<file path="src/rtl/spell_recorder.sv">
// Records one-hot move button presses into an external LIFO stack and replays
// them last-first, presenting each move for HOLD_CYCLES clocks.
//
// state    | meaning
// ---------+-----------------------------------------------------------
// INIT     | wait for synchronised reset release, pulse stk_clr once
// IDLE     | accept clear / replay_start / record_en
// RECORD   | push each single-button rising edge, flag overflow when full
// POP_REQ  | issue stk_pop for the top move
// POP_WAIT | capture popped move into replay_code
// SHOW     | hold replay_valid for HOLD_CYCLES cycles
// DONE     | one-cycle replay_done pulse
module spell_recorder #(
    parameter int DATA_WIDTH  = 4,
    parameter int MAX_DEPTH   = 64,
    parameter int HOLD_CYCLES = 25000000
) (
    input  logic                         clk,
    input  logic                         reset,
    input  logic [DATA_WIDTH-1:0]        btn,
    input  logic                         record_en,
    input  logic                         replay_start,
    input  logic                         clear,
    output logic [DATA_WIDTH-1:0]        stk_d,
    output logic                         stk_push,
    output logic                         stk_pop,
    output logic                         stk_clr,
    input  logic [DATA_WIDTH-1:0]        stk_q,
    output logic [DATA_WIDTH-1:0]        replay_code,
    output logic                         replay_valid,
    output logic                         replay_done,
    output logic                         busy,
    output logic                         overflow,
    output logic [$clog2(MAX_DEPTH):0]   depth
);

    localparam int DEPTH_W = $clog2(MAX_DEPTH) + 1;
    localparam int HOLD_W  = 26;
    localparam logic [DEPTH_W-1:0] DEPTH_MAX = DEPTH_W'(MAX_DEPTH);
    localparam logic [HOLD_W-1:0]  HOLD_LOAD = HOLD_W'(HOLD_CYCLES - 1);

    typedef enum logic [2:0] {
        S_INIT,
        S_IDLE,
        S_RECORD,
        S_POP_REQ,
        S_POP_WAIT,
        S_SHOW,
        S_DONE
    } state_t;

    state_t              state;
    state_t              state_nxt;
    logic [1:0]          rst_sync;
    logic                run;
    logic [DATA_WIDTH-1:0] btn_prev;
    logic [DATA_WIDTH-1:0] btn_rise;
    logic                move_evt;
    logic [HOLD_W-1:0]   hold_cnt;

    logic                depth_inc;
    logic                depth_dec;
    logic                depth_zero;
    logic                ovf_set;
    logic                ovf_clr;
    logic                load_code;
    logic                hold_load;

    // Assertion is immediate; release only takes effect two edges later.
    always_ff @(posedge clk or negedge reset) begin
        if (!reset) begin
            rst_sync <= 2'b00;
        end else begin
            rst_sync <= {rst_sync[0], 1'b1};
        end
    end

    assign run = rst_sync[1];

    always_ff @(posedge clk or negedge reset) begin
        if (!reset) begin
            state <= S_INIT;
        end else if (!run) begin
            state <= S_INIT;
        end else begin
            state <= state_nxt;
        end
    end

    always_ff @(posedge clk or negedge reset) begin
        if (!reset) begin
            btn_prev <= '0;
        end else begin
            btn_prev <= btn;
        end
    end

    assign btn_rise = btn & ~btn_prev;
    assign move_evt = $onehot(btn_rise);

    always_comb begin
        state_nxt  = state;
        stk_push   = 1'b0;
        stk_pop    = 1'b0;
        stk_clr    = 1'b0;
        depth_inc  = 1'b0;
        depth_dec  = 1'b0;
        depth_zero = 1'b0;
        ovf_set    = 1'b0;
        ovf_clr    = 1'b0;
        load_code  = 1'b0;
        hold_load  = 1'b0;

        case (state)
            S_INIT: begin
                if (run) begin
                    stk_clr    = 1'b1;
                    depth_zero = 1'b1;
                    state_nxt  = S_IDLE;
                end
            end
            S_IDLE: begin
                if (clear) begin
                    stk_clr    = 1'b1;
                    depth_zero = 1'b1;
                    ovf_clr    = 1'b1;
                end else if (replay_start) begin
                    state_nxt = (depth != '0) ? S_POP_REQ : S_DONE;
                end else if (record_en) begin
                    state_nxt = S_RECORD;
                end
            end
            S_RECORD: begin
                if (move_evt) begin
                    if (depth < DEPTH_MAX) begin
                        stk_push  = 1'b1;
                        depth_inc = 1'b1;
                    end else begin
                        ovf_set = 1'b1;
                    end
                end
                if (!record_en) begin
                    state_nxt = S_IDLE;
                end
            end
            S_POP_REQ: begin
                stk_pop   = 1'b1;
                depth_dec = (depth != '0);
                state_nxt = S_POP_WAIT;
            end
            S_POP_WAIT: begin
                load_code = 1'b1;
                hold_load = 1'b1;
                state_nxt = S_SHOW;
            end
            S_SHOW: begin
                if (hold_cnt == '0) begin
                    state_nxt = (depth != '0) ? S_POP_REQ : S_DONE;
                end
            end
            S_DONE: begin
                state_nxt = S_IDLE;
            end
            default: begin
                state_nxt = S_INIT;
            end
        endcase
    end

    assign stk_d        = stk_push ? btn : '0;
    assign replay_valid = (state == S_SHOW);
    assign replay_done  = (state == S_DONE);
    assign busy         = run && (state != S_IDLE);

    always_ff @(posedge clk or negedge reset) begin
        if (!reset) begin
            depth <= '0;
        end else if (depth_zero) begin
            depth <= '0;
        end else if (depth_inc) begin
            depth <= depth + DEPTH_W'(1);
        end else if (depth_dec) begin
            depth <= depth - DEPTH_W'(1);
        end
    end

    always_ff @(posedge clk or negedge reset) begin
        if (!reset) begin
            overflow <= 1'b0;
        end else if (ovf_clr) begin
            overflow <= 1'b0;
        end else if (ovf_set) begin
            overflow <= 1'b1;
        end
    end

    always_ff @(posedge clk or negedge reset) begin
        if (!reset) begin
            replay_code <= '0;
        end else if (load_code) begin
            replay_code <= stk_q;
        end
    end

    // Loaded to HOLD_CYCLES-1 so SHOW lasts exactly HOLD_CYCLES cycles.
    always_ff @(posedge clk or negedge reset) begin
        if (!reset) begin
            hold_cnt <= '0;
        end else if (hold_load) begin
            hold_cnt <= HOLD_LOAD;
        end else if (state == S_SHOW && hold_cnt != '0) begin
            hold_cnt <= hold_cnt - HOLD_W'(1);
        end
    end

endmodule

</file>
<file path="config.mk">
export PLATFORM = asap7
export DESIGN_NAME = spell_recorder
export DESIGN_NICKNAME = d
export VERILOG_FILES = /design/src/rtl/spell_recorder.sv
export SDC_FILE = /design/constraint.sdc
export NUM_CORES = 1
export LEC_CHECK = 0
export BUFFER_PORTS_ARGS = -buffer_cell BUFx2_ASAP7_75t_R
export CORE_ASPECT_RATIO = 1.75
export CORE_MARGIN = 2
export CORE_UTILIZATION = 25
export CORNER = TC
export CTS_CLUSTER_SIZE = 30
export DETAILED_ROUTE_END_ITERATION = 12
export PLACE_DENSITY_LB_ADDON = 0.12
export SLEW_MARGIN = 10
export SYNTH_ARGS = -nofsm -noshare
export SYNTH_HDL_FRONTEND = slang
export SYNTH_SLANG_ARGS = --single-unit
</file>
<file path="constraint.sdc">
# times in ps, capacitances in fF
create_clock -name clk -period 1110 [get_ports clk]
set_input_delay 222 -clock clk [delete_from_list [all_inputs] [get_ports clk]]
set_output_delay 222 -clock clk [all_outputs]
set_load 2 [all_outputs]
</file>
==> results.yml, run 1 <==
synthesis:
  yosys_warnings: 1
  synthCells: 270
  ys_ff_latch: 47
  async_flop_share_pct: 100
  synth_ff_type: "DFFASRHQNx1"
  synthDistinctLibCells: 36
  avgSynthCellArea_sq_um: 0.148
  synth_sequential_area_ratio_pct: 44.7
  syn_area_sq_um: 39.8
floorplanning:
  ioPinCount: 35
  die_w_um: 13.5
  coreArea_sq_um: 156
  start_util_pct: 25.6
  core.rowCount: 61
  die_h_um: 20.7
  dieArea_sq_um: 280
status:
  status: "completed"
global_routing:
  grt_max_degree: 48
  grt_pass1_vias: 2556
  gr-total-overflow: 0
  grt_pass1_wl_um: 1400
  track_usage_pct: 3.98
finish:
  multiInputGateArea_sq_um: 20.2
  drive_gt1_share_pct: 31.5
  fillers: 801
  final_common_cell: "TIEHIx1"
  area_delta_synth_final_pct: 21.2
  utilization_pct: 31.0
  most-common-layout-cells: "TIEHIx1 (48), DFFASRHQNx1 (47), BUFx2 (34), INVx1 (24), AND2x2 (24)"
  insertedDiodeCount: 0
  nNetsFinal: 365
  register_area_sq_um: 17.8
clock_network:
  h-tree-depth: 2
  cts.path.max_buffers: 2
  cts_resized: 0
  clock-sinks: 47
  cts_tree: "built"
  clk_pin_slew_ps: 28
  root_buffer: "BUFx4"
  clock_latency_ps: 60
  cts_buffers: 5
  cts_setup_buffers: 0
  cts.hold.buffers_added: 0
route:
  drt_iter0_drc: 76
  routedWlPerCell_um: 1.94
  drt_pass1_iterations: 3
  drt-total-wl_um: 921
  routed_via_density: 5.71
  vias: 2705
  ant_nets: 0
  drc: 0
worst_setup_path:
  required_ps: 888
  rrSetupSlack_ps: 611
  slowest_stage: "NAND3x2"
  worst_path_most_repeated_cell: "BUFx2"
  cp_top_family: "simple AND/OR/NAND/NOR gates"
  regToRegStartpoint: "state[0]"
  critical_path_class: "in -> out"
  timing.rr.end: "depth[6]"
  max_stage_delay_ps: 64
  critical_path.max_fanout: 10
  worstPathCellList: "BUFx2 -> AND4x1 -> OA21x2 -> AOI211x1 -> NAND3x2 -> INVx6 -> AND2x2 -> BUFx2"
  startpoint_type: "primary input"
  arrival_ps: 482
  worstSetupEndpointType: "output port"
  worst-r2r-cell-count: 12
  path_buf_inv: 3
sta:
  hold_viol: 0
  maxSlewViolCount: 0
  max_freq_ghz: 1.42
  clock_skew_ps: 4.64
  tightestPinTransition_ps: 256
  setup_viol: 0
  rsz0062_at_grt: "no"
  fin_crit_sh_pct: 63.4
  slew_headroom_pct: 20.1
  min_period_ps: 704
  tns_ps: 0
pwr:
  ir_drop_v: 0.000784
  leakage_nw: 33.0
  power_density_mw_per_mm2: 4550
hold_path:
  hold_class: "reg -> reg"
  min_from: "rst_sync[0]"
  min_delay_path_depth: 1
  holdPathEnd: "rst_sync[1]"
placement:
  dp_hpwl_um: 690
  io_buffers: 34
  finalWeightedCongestion: 0.534
run:
  maxCapViolations: 0
[synth_stat cells, types with 7 or more instances]
cell	instances	area share (%)
OAI21x1	7	2.0
NAND2x1	22	4.8
INVx1	24	2.6
AND3x1	19	4.2
XOR2x2	8	3.2
OA21x2	11	2.8
OR3x1	8	1.8
AO21x1	12	2.6
AND4x1	13	3.3
AND2x2	24	5.3
AND5x1	7	2.0
XNOR2x2	10	4.0
DFFASRHQNx1	47	45
NOR2x1	13	2.9
[flip-flops by register name, indices dropped and copies added (netlist names)]
name         flops
rst_sync         2
btn_prev         4
state            3
replay_code      4
depth            7
overflow         1
hold_cnt        26
[cell type report]
cell class	count	area share, %
Timing Repair Buffer	34	5.13
Clock buffer	7	1.84
Tie cell	48	4.35
Clock inverter	1	0.151
Sequential cell	47	36.9
Multi-Input combinational cell	189	41.7
Tap cell	122	7.36
Inverter	26	2.54
[power breakdown]
| part | total (mW) | internal, mW | switching, mW |
|---|---|---|---|
| clock network | 0.0330 | 0.0154 | 0.0176 |
| logic | 0.0975 | 0.0498 | 0.0477 |
| registers | 0.0895 | 0.0675 | 0.0219 |
| total | 0.220 | 0.133 | 0.0872 |
[metrics by stage]
stage	std cells	hold WS, ps	area (sq um)	worst slack (ps)	total power [mW]
after global routing	474	46.7	48.3	391	0.229
final	474	45.6	48.3	406	0.220
after floorplan	317	46.6	41.9	462	0.170
after global placement	466	46.7	47.3	409	0.190
after detailed placement	466	47.1	47.3	405	0.190
after CTS	474	45.8	48.3	404	0.222
[worst max-delay path by stage]
stage	from	to	slack (ps)	depth (start not counted)
2_1_floorplan	btn[1]	stk_d[0]	462	6
3_3_place_gp	btn[0]	stk_d[0]	409	8
3_5_place_dp	btn[0]	stk_d[1]	405	8
4_1_cts	btn[0]	stk_d[1]	404	8
5_1_grt	btn[0]	stk_d[1]	391	8
6_report	btn[0]	stk_d[1]	406	8
[routing by layer]
| layer | vias to the layer above | global-route usage (%) | wire [um] |
|---|---|---|---|
| M1 | 1041 | - | - |
| M3 | 75 | 9.47 | 532 |
| M7 | - | 0 | 0 |
| M6 | 0 | 0 | 0 |
| M2 | 1565 | 6.84 | 308 |
| M4 | 24 | 1.38 | 46 |
| M5 | 0 | 1.36 | 34 |
[logic make-up after synthesis]
family          after synthesis  share of synthesized area (%)
xor+xnor                     18                           7.24
flops                        47                           44.7
compound gates               44                           12.5
simple gates                126                           30.3
buf+inv                      33                           4.57
fa+ha+maj                     1                          0.512
other cells                   1                          0.110
(Power assumes the default switching activity.)
==> run 2, diff against run 1 <==
- clock period: 1110 -> 653 ps (I/O delays scaled with it)
==> results.yml, run 2 (synthesized netlist as in run 1, its figures left out) <==
finish:
  most-common-layout-cells: "TIEHIx1 (48), DFFASRHQNx1 (47), BUFx2 (34), INVx1 (24), AND2x2 (24)"
  insertedDiodeCount: 0
  final_common_cell: "TIEHIx1"
  largest_reg_flops: 26
  drive_gt1_share_pct: 31.5
  largestRegisters: "hold_cnt (26), depth (7)"
  post-route-cell-area_sq_um: 48.1
  fillers: 795
  post_layout_nonfiller_instances: 474
  largest-register: "hold_cnt"
  nNetsFinal: 365
  area_delta_synth_final_pct: 20.8
  utilization_pct: 30.9
route:
  drt-total-wl_um: 900
  routed_via_density: 5.73
  drt_iter0_drc: 32
  drt_pass1_iterations: 3
  vias: 2714
  wl_m2_um: 300
  routedWlPerCell_um: 1.90
  drc: 0
  ant_nets: 0
  wl_m3_um: 520
  wl_m4_um: 48
placement:
  finalWeightedCongestion: 0.533
  place_inst: 466
  place_area_sq_um: 47.3
  io_buffers: 34
  dp_slack_ps: 113
  dp_hpwl_um: 683
worst_setup_path:
  arrival_ps: 402
  max_stage_delay_ps: 93
  worstSetupEndpointType: "output port"
  slowest_stage: "DFFASRHQNx1"
  worstPathCellList: "INVx1 -> OR4x2 -> AOI211x1 -> NAND3x2 -> INVx6 -> AND2x2 -> BUFx2"
  path_buf_inv: 3
  critical_path.max_fanout: 10
  startpoint_type: "register"
  cp_top_family: "simple AND/OR/NAND/NOR gates"
  regToRegStartpoint: "state[0]"
  required_ps: 522
  critical_path_class: "reg -> out"
  startpoint: "state[0]"
run:
  maxCapViolations: 0
global_routing:
  top_usage_layer: "M3"
  use_m3_pct: 9.41
  use_m2_pct: 6.68
  grt_pass1_vias: 2633
  gr-total-overflow: 0
  grt_max_degree: 48
  grt_pass1_wl_um: 1390
  track_usage_pct: 3.92
  grt_util_m4_pct: 1.45
clock_network:
  clk_pin_slew_ps: 29
  h-tree-depth: 2
  cts_setup_buffers: 0
  clock_latency_ps: 60
  cts_buffers: 5
  cts_tree: "built"
  root_buffer: "BUFx4"
  cts_resized: 0
  cts.path.max_buffers: 2
  cts.hold.buffers_added: 0
  clock-sinks: 47
status:
  status: "completed"
floorplanning:
  coreArea_sq_um: 156
  core.rowCount: 61
  start_util_pct: 25.6
  die_h_um: 20.7
  die_w_um: 13.5
  ioPinCount: 35
  dieArea_sq_um: 280
pwr:
  ir_drop_v: 0.00115
  leakage_nw: 32.7
  power_density_mw_per_mm2: 7610
  finalPower_mw: 0.366
sta:
  tns_ps: 0
  rsz0062_at_grt: "no"
  slew_headroom_pct: 31.2
  tightestPinTransition_ps: 220
  clock_skew_ps: 5.30
  setup_viol: 0
  layout_setup_ws_ps: 121
  fin_crit_sh_pct: 81.5
  max_freq_ghz: 1.88
  maxSlewViolCount: 0
  hold_viol: 0
  fin_hold_ws_ps: 45.2
  min_period_ps: 532
hold_path:
  hold_class: "reg -> reg"
  min_from: "rst_sync[0]"
==> run 2: cell types whose count changed in the layout (fill, tap and decap cells not counted) <==
cell and change:
INVx5 +2, BUFx10 -1, BUFx8 -1, INVx3 -1, INVx4 +1
==> run 2: path summary, 6_finish.rpt <==
check	endpoint	slack, ps	depth (start not counted)
worst min-delay path	rst_sync[1]	45	1
worst min register to register	rst_sync[1]	45	1
worst max register to register	depth[6]	160	12
worst max-delay path	stk_d[2]	121	7
min in group asynchronous	hold_cnt[16]	110	1
max in group asynchronous	depth[1]	500	1
==> run 2: metal layers <==
layer | up-vias | part of all wire [%]
M6 | 0 | 0
M4 | 26 | 5.3
M2 | 1575 | 33
M1 | 1041 | -
M5 | 0 | 3.3
M3 | 72 | 58
M7 | - | 0
==> run 2: final cells by class <==
class / count / area [sq um] / area share (%)
multi-input combinational: 189 / 20.2 / 41.9
sequential: 47 / 17.8 / 37.0
tap: 122 / 3.56 / 7.39
timing repair buffer: 34 / 2.48 / 5.15
tie: 48 / 2.10 / 4.36
inverter: 26 / 1.22 / 2.54
clock buffer: 5 / 0.510 / 1.06
clock inverter: 3 / 0.292 / 0.606
==> run 2: report_power, final <==
part,internal [mW],total (mW),switching (mW)
Sequential,0.115,0.152,0.0371
Clock,0.0167,0.0492,0.0324
Combinational,0.0846,0.165,0.0806
Total,0.216,0.366,0.150
==> run 3, diff against run 2 <==
- clock period: 653 -> 500 ps (I/O delays scaled with it)
==> results.yml, run 3 (synthesized netlist as in run 1, its figures left out) <==
status:
  status: "completed"
worst_setup_path:
  cp_top_family: "simple AND/OR/NAND/NOR gates"
  startpoint_type: "register"
  required_ps: 400
  worstSetupEndpointType: "output port"
  slowest_stage: "DFFASRHQNx1"
  path_buf_inv: 2
  worstPathCellList: "AND4x1 -> OA21x2 -> AOI211x1 -> NAND3x2 -> INVx6 -> AND2x2 -> BUFx2"
  critical_path_class: "reg -> out"
  critical_path.max_fanout: 8
  arrival_ps: 320
  max_stage_delay_ps: 68
route:
  vias: 2763
  routedWlPerCell_um: 1.85
  drt-total-wl_um: 885
  drt_iter0_drc: 52
  drt_pass1_iterations: 2
  routed_via_density: 5.77
  drc: 0
  ant_nets: 0
finish:
  fillers: 788
  utilization_pct: 31.3
  most-common-layout-cells: "TIEHIx1 (48), DFFASRHQNx1 (47), BUFx2 (34), INVx1 (24), AND2x2 (24)"
  nNetsFinal: 370
  insertedDiodeCount: 0
  area_delta_synth_final_pct: 22.1
  largest_reg_flops: 26
  multiInputGateArea_sq_um: 20.2
  final_common_cell: "TIEHIx1"
  register_area_sq_um: 17.8
  drive_gt1_share_pct: 32.5
  largest-register: "hold_cnt"
  largestRegisters: "hold_cnt (26), depth (7)"
floorplanning:
  die_h_um: 20.7
  core.rowCount: 61
  dieArea_sq_um: 280
  die_w_um: 13.5
  start_util_pct: 25.6
  ioPinCount: 35
  coreArea_sq_um: 156
clock_network:
  clock-sinks: 47
  cts_tree: "built"
  cts.hold.buffers_added: 0
  clock_latency_ps: 59
  clk_pin_slew_ps: 29
  root_buffer: "BUFx4"
  cts_buffers: 5
  cts_resized: 0
  cts_setup_buffers: 0
  h-tree-depth: 2
  cts.path.max_buffers: 2
sta:
  clock_skew_ps: 4.00
  rsz0062_at_grt: "no"
  min_period_ps: 420
  setup_viol: 0
  maxSlewViolCount: 0
  tns_ps: 0
  hold_viol: 0
  fin_crit_sh_pct: 83.9
  tightestPinTransition_ps: 218
  slew_headroom_pct: 32.0
  max_freq_ghz: 2.38
placement:
  dp_hpwl_um: 676
  finalWeightedCongestion: 0.538
  io_buffers: 34
run:
  maxCapViolations: 0
pwr:
  ir_drop_v: 0.00180
  power_density_mw_per_mm2: 9960
  leakage_nw: 33.7
global_routing:
  track_usage_pct: 3.92
  grt_pass1_wl_um: 1400
  grt_pass1_vias: 2565
  grt_max_degree: 48
  gr-total-overflow: 0
hold_path:
  hold_class: "in -> reg"
## run 3: cell types whose count changed in the layout (fill, tap and decap cells not counted)
cell    delta
BUFx3      +5
BUFx10     +1
INVx3      +1
INVx4      -1
INVx5      -1
## run 3: through the flow
stage               power (mW)  setup WS, ps  cells  instance area [sq um]  hold WS, ps
floorplan                0.378          39.5    317                   41.9         46.6
global placement         0.423          47.3    471                   47.8         47.2
detailed placement       0.423          40.8    471                   47.8         48.0
CTS                      0.491          76.6    479                   48.7         39.4
global route             0.508          64.8    479                   48.7         36.5
finish                   0.485          80.3    479                   48.7         41.2
## run 3: worst paths after layout
kind                             start           end  slack, ps  depth (start not counted)
hold / removal                  btn[2]   btn_prev[2]         41                          1
hold reg to reg            rst_sync[0]   rst_sync[1]         46                          1
setup reg to reg              state[0]      depth[6]         91                         12
min in group asynchronous        reset  hold_cnt[14]         81                          1
setup / recovery           btn_prev[0]      stk_d[1]         80                          7
max in group asynchronous        reset   btn_prev[2]        377                          1
## run 3: final cells by class
type	instances	share of cell area, %
clock buffer	6	1.47
clock inverter	2	0.359
inverter	26	2.52
multi-input combinational	189	41.4
sequential	47	36.6
tap	122	7.31
tie	48	4.31
timing repair buffer	39	5.99
## run 3: power breakdown
group | total, mW | internal (mW) | switching [mW]
Clock | 0.0676 | 0.0287 | 0.0389
Sequential | 0.195 | 0.150 | 0.0452
Combinational | 0.222 | 0.113 | 0.109
## run 3: layer usage
layer  track usage, %  vias to the layer above  routed length [um]
M7                  0                        -                   0
M5               1.36                        0                  35
M6                  0                        0                   0
M1                  -                     1051                   -
M2               7.01                     1601                 287
M4               1.45                       26                  51
M3               9.05                       85                 511
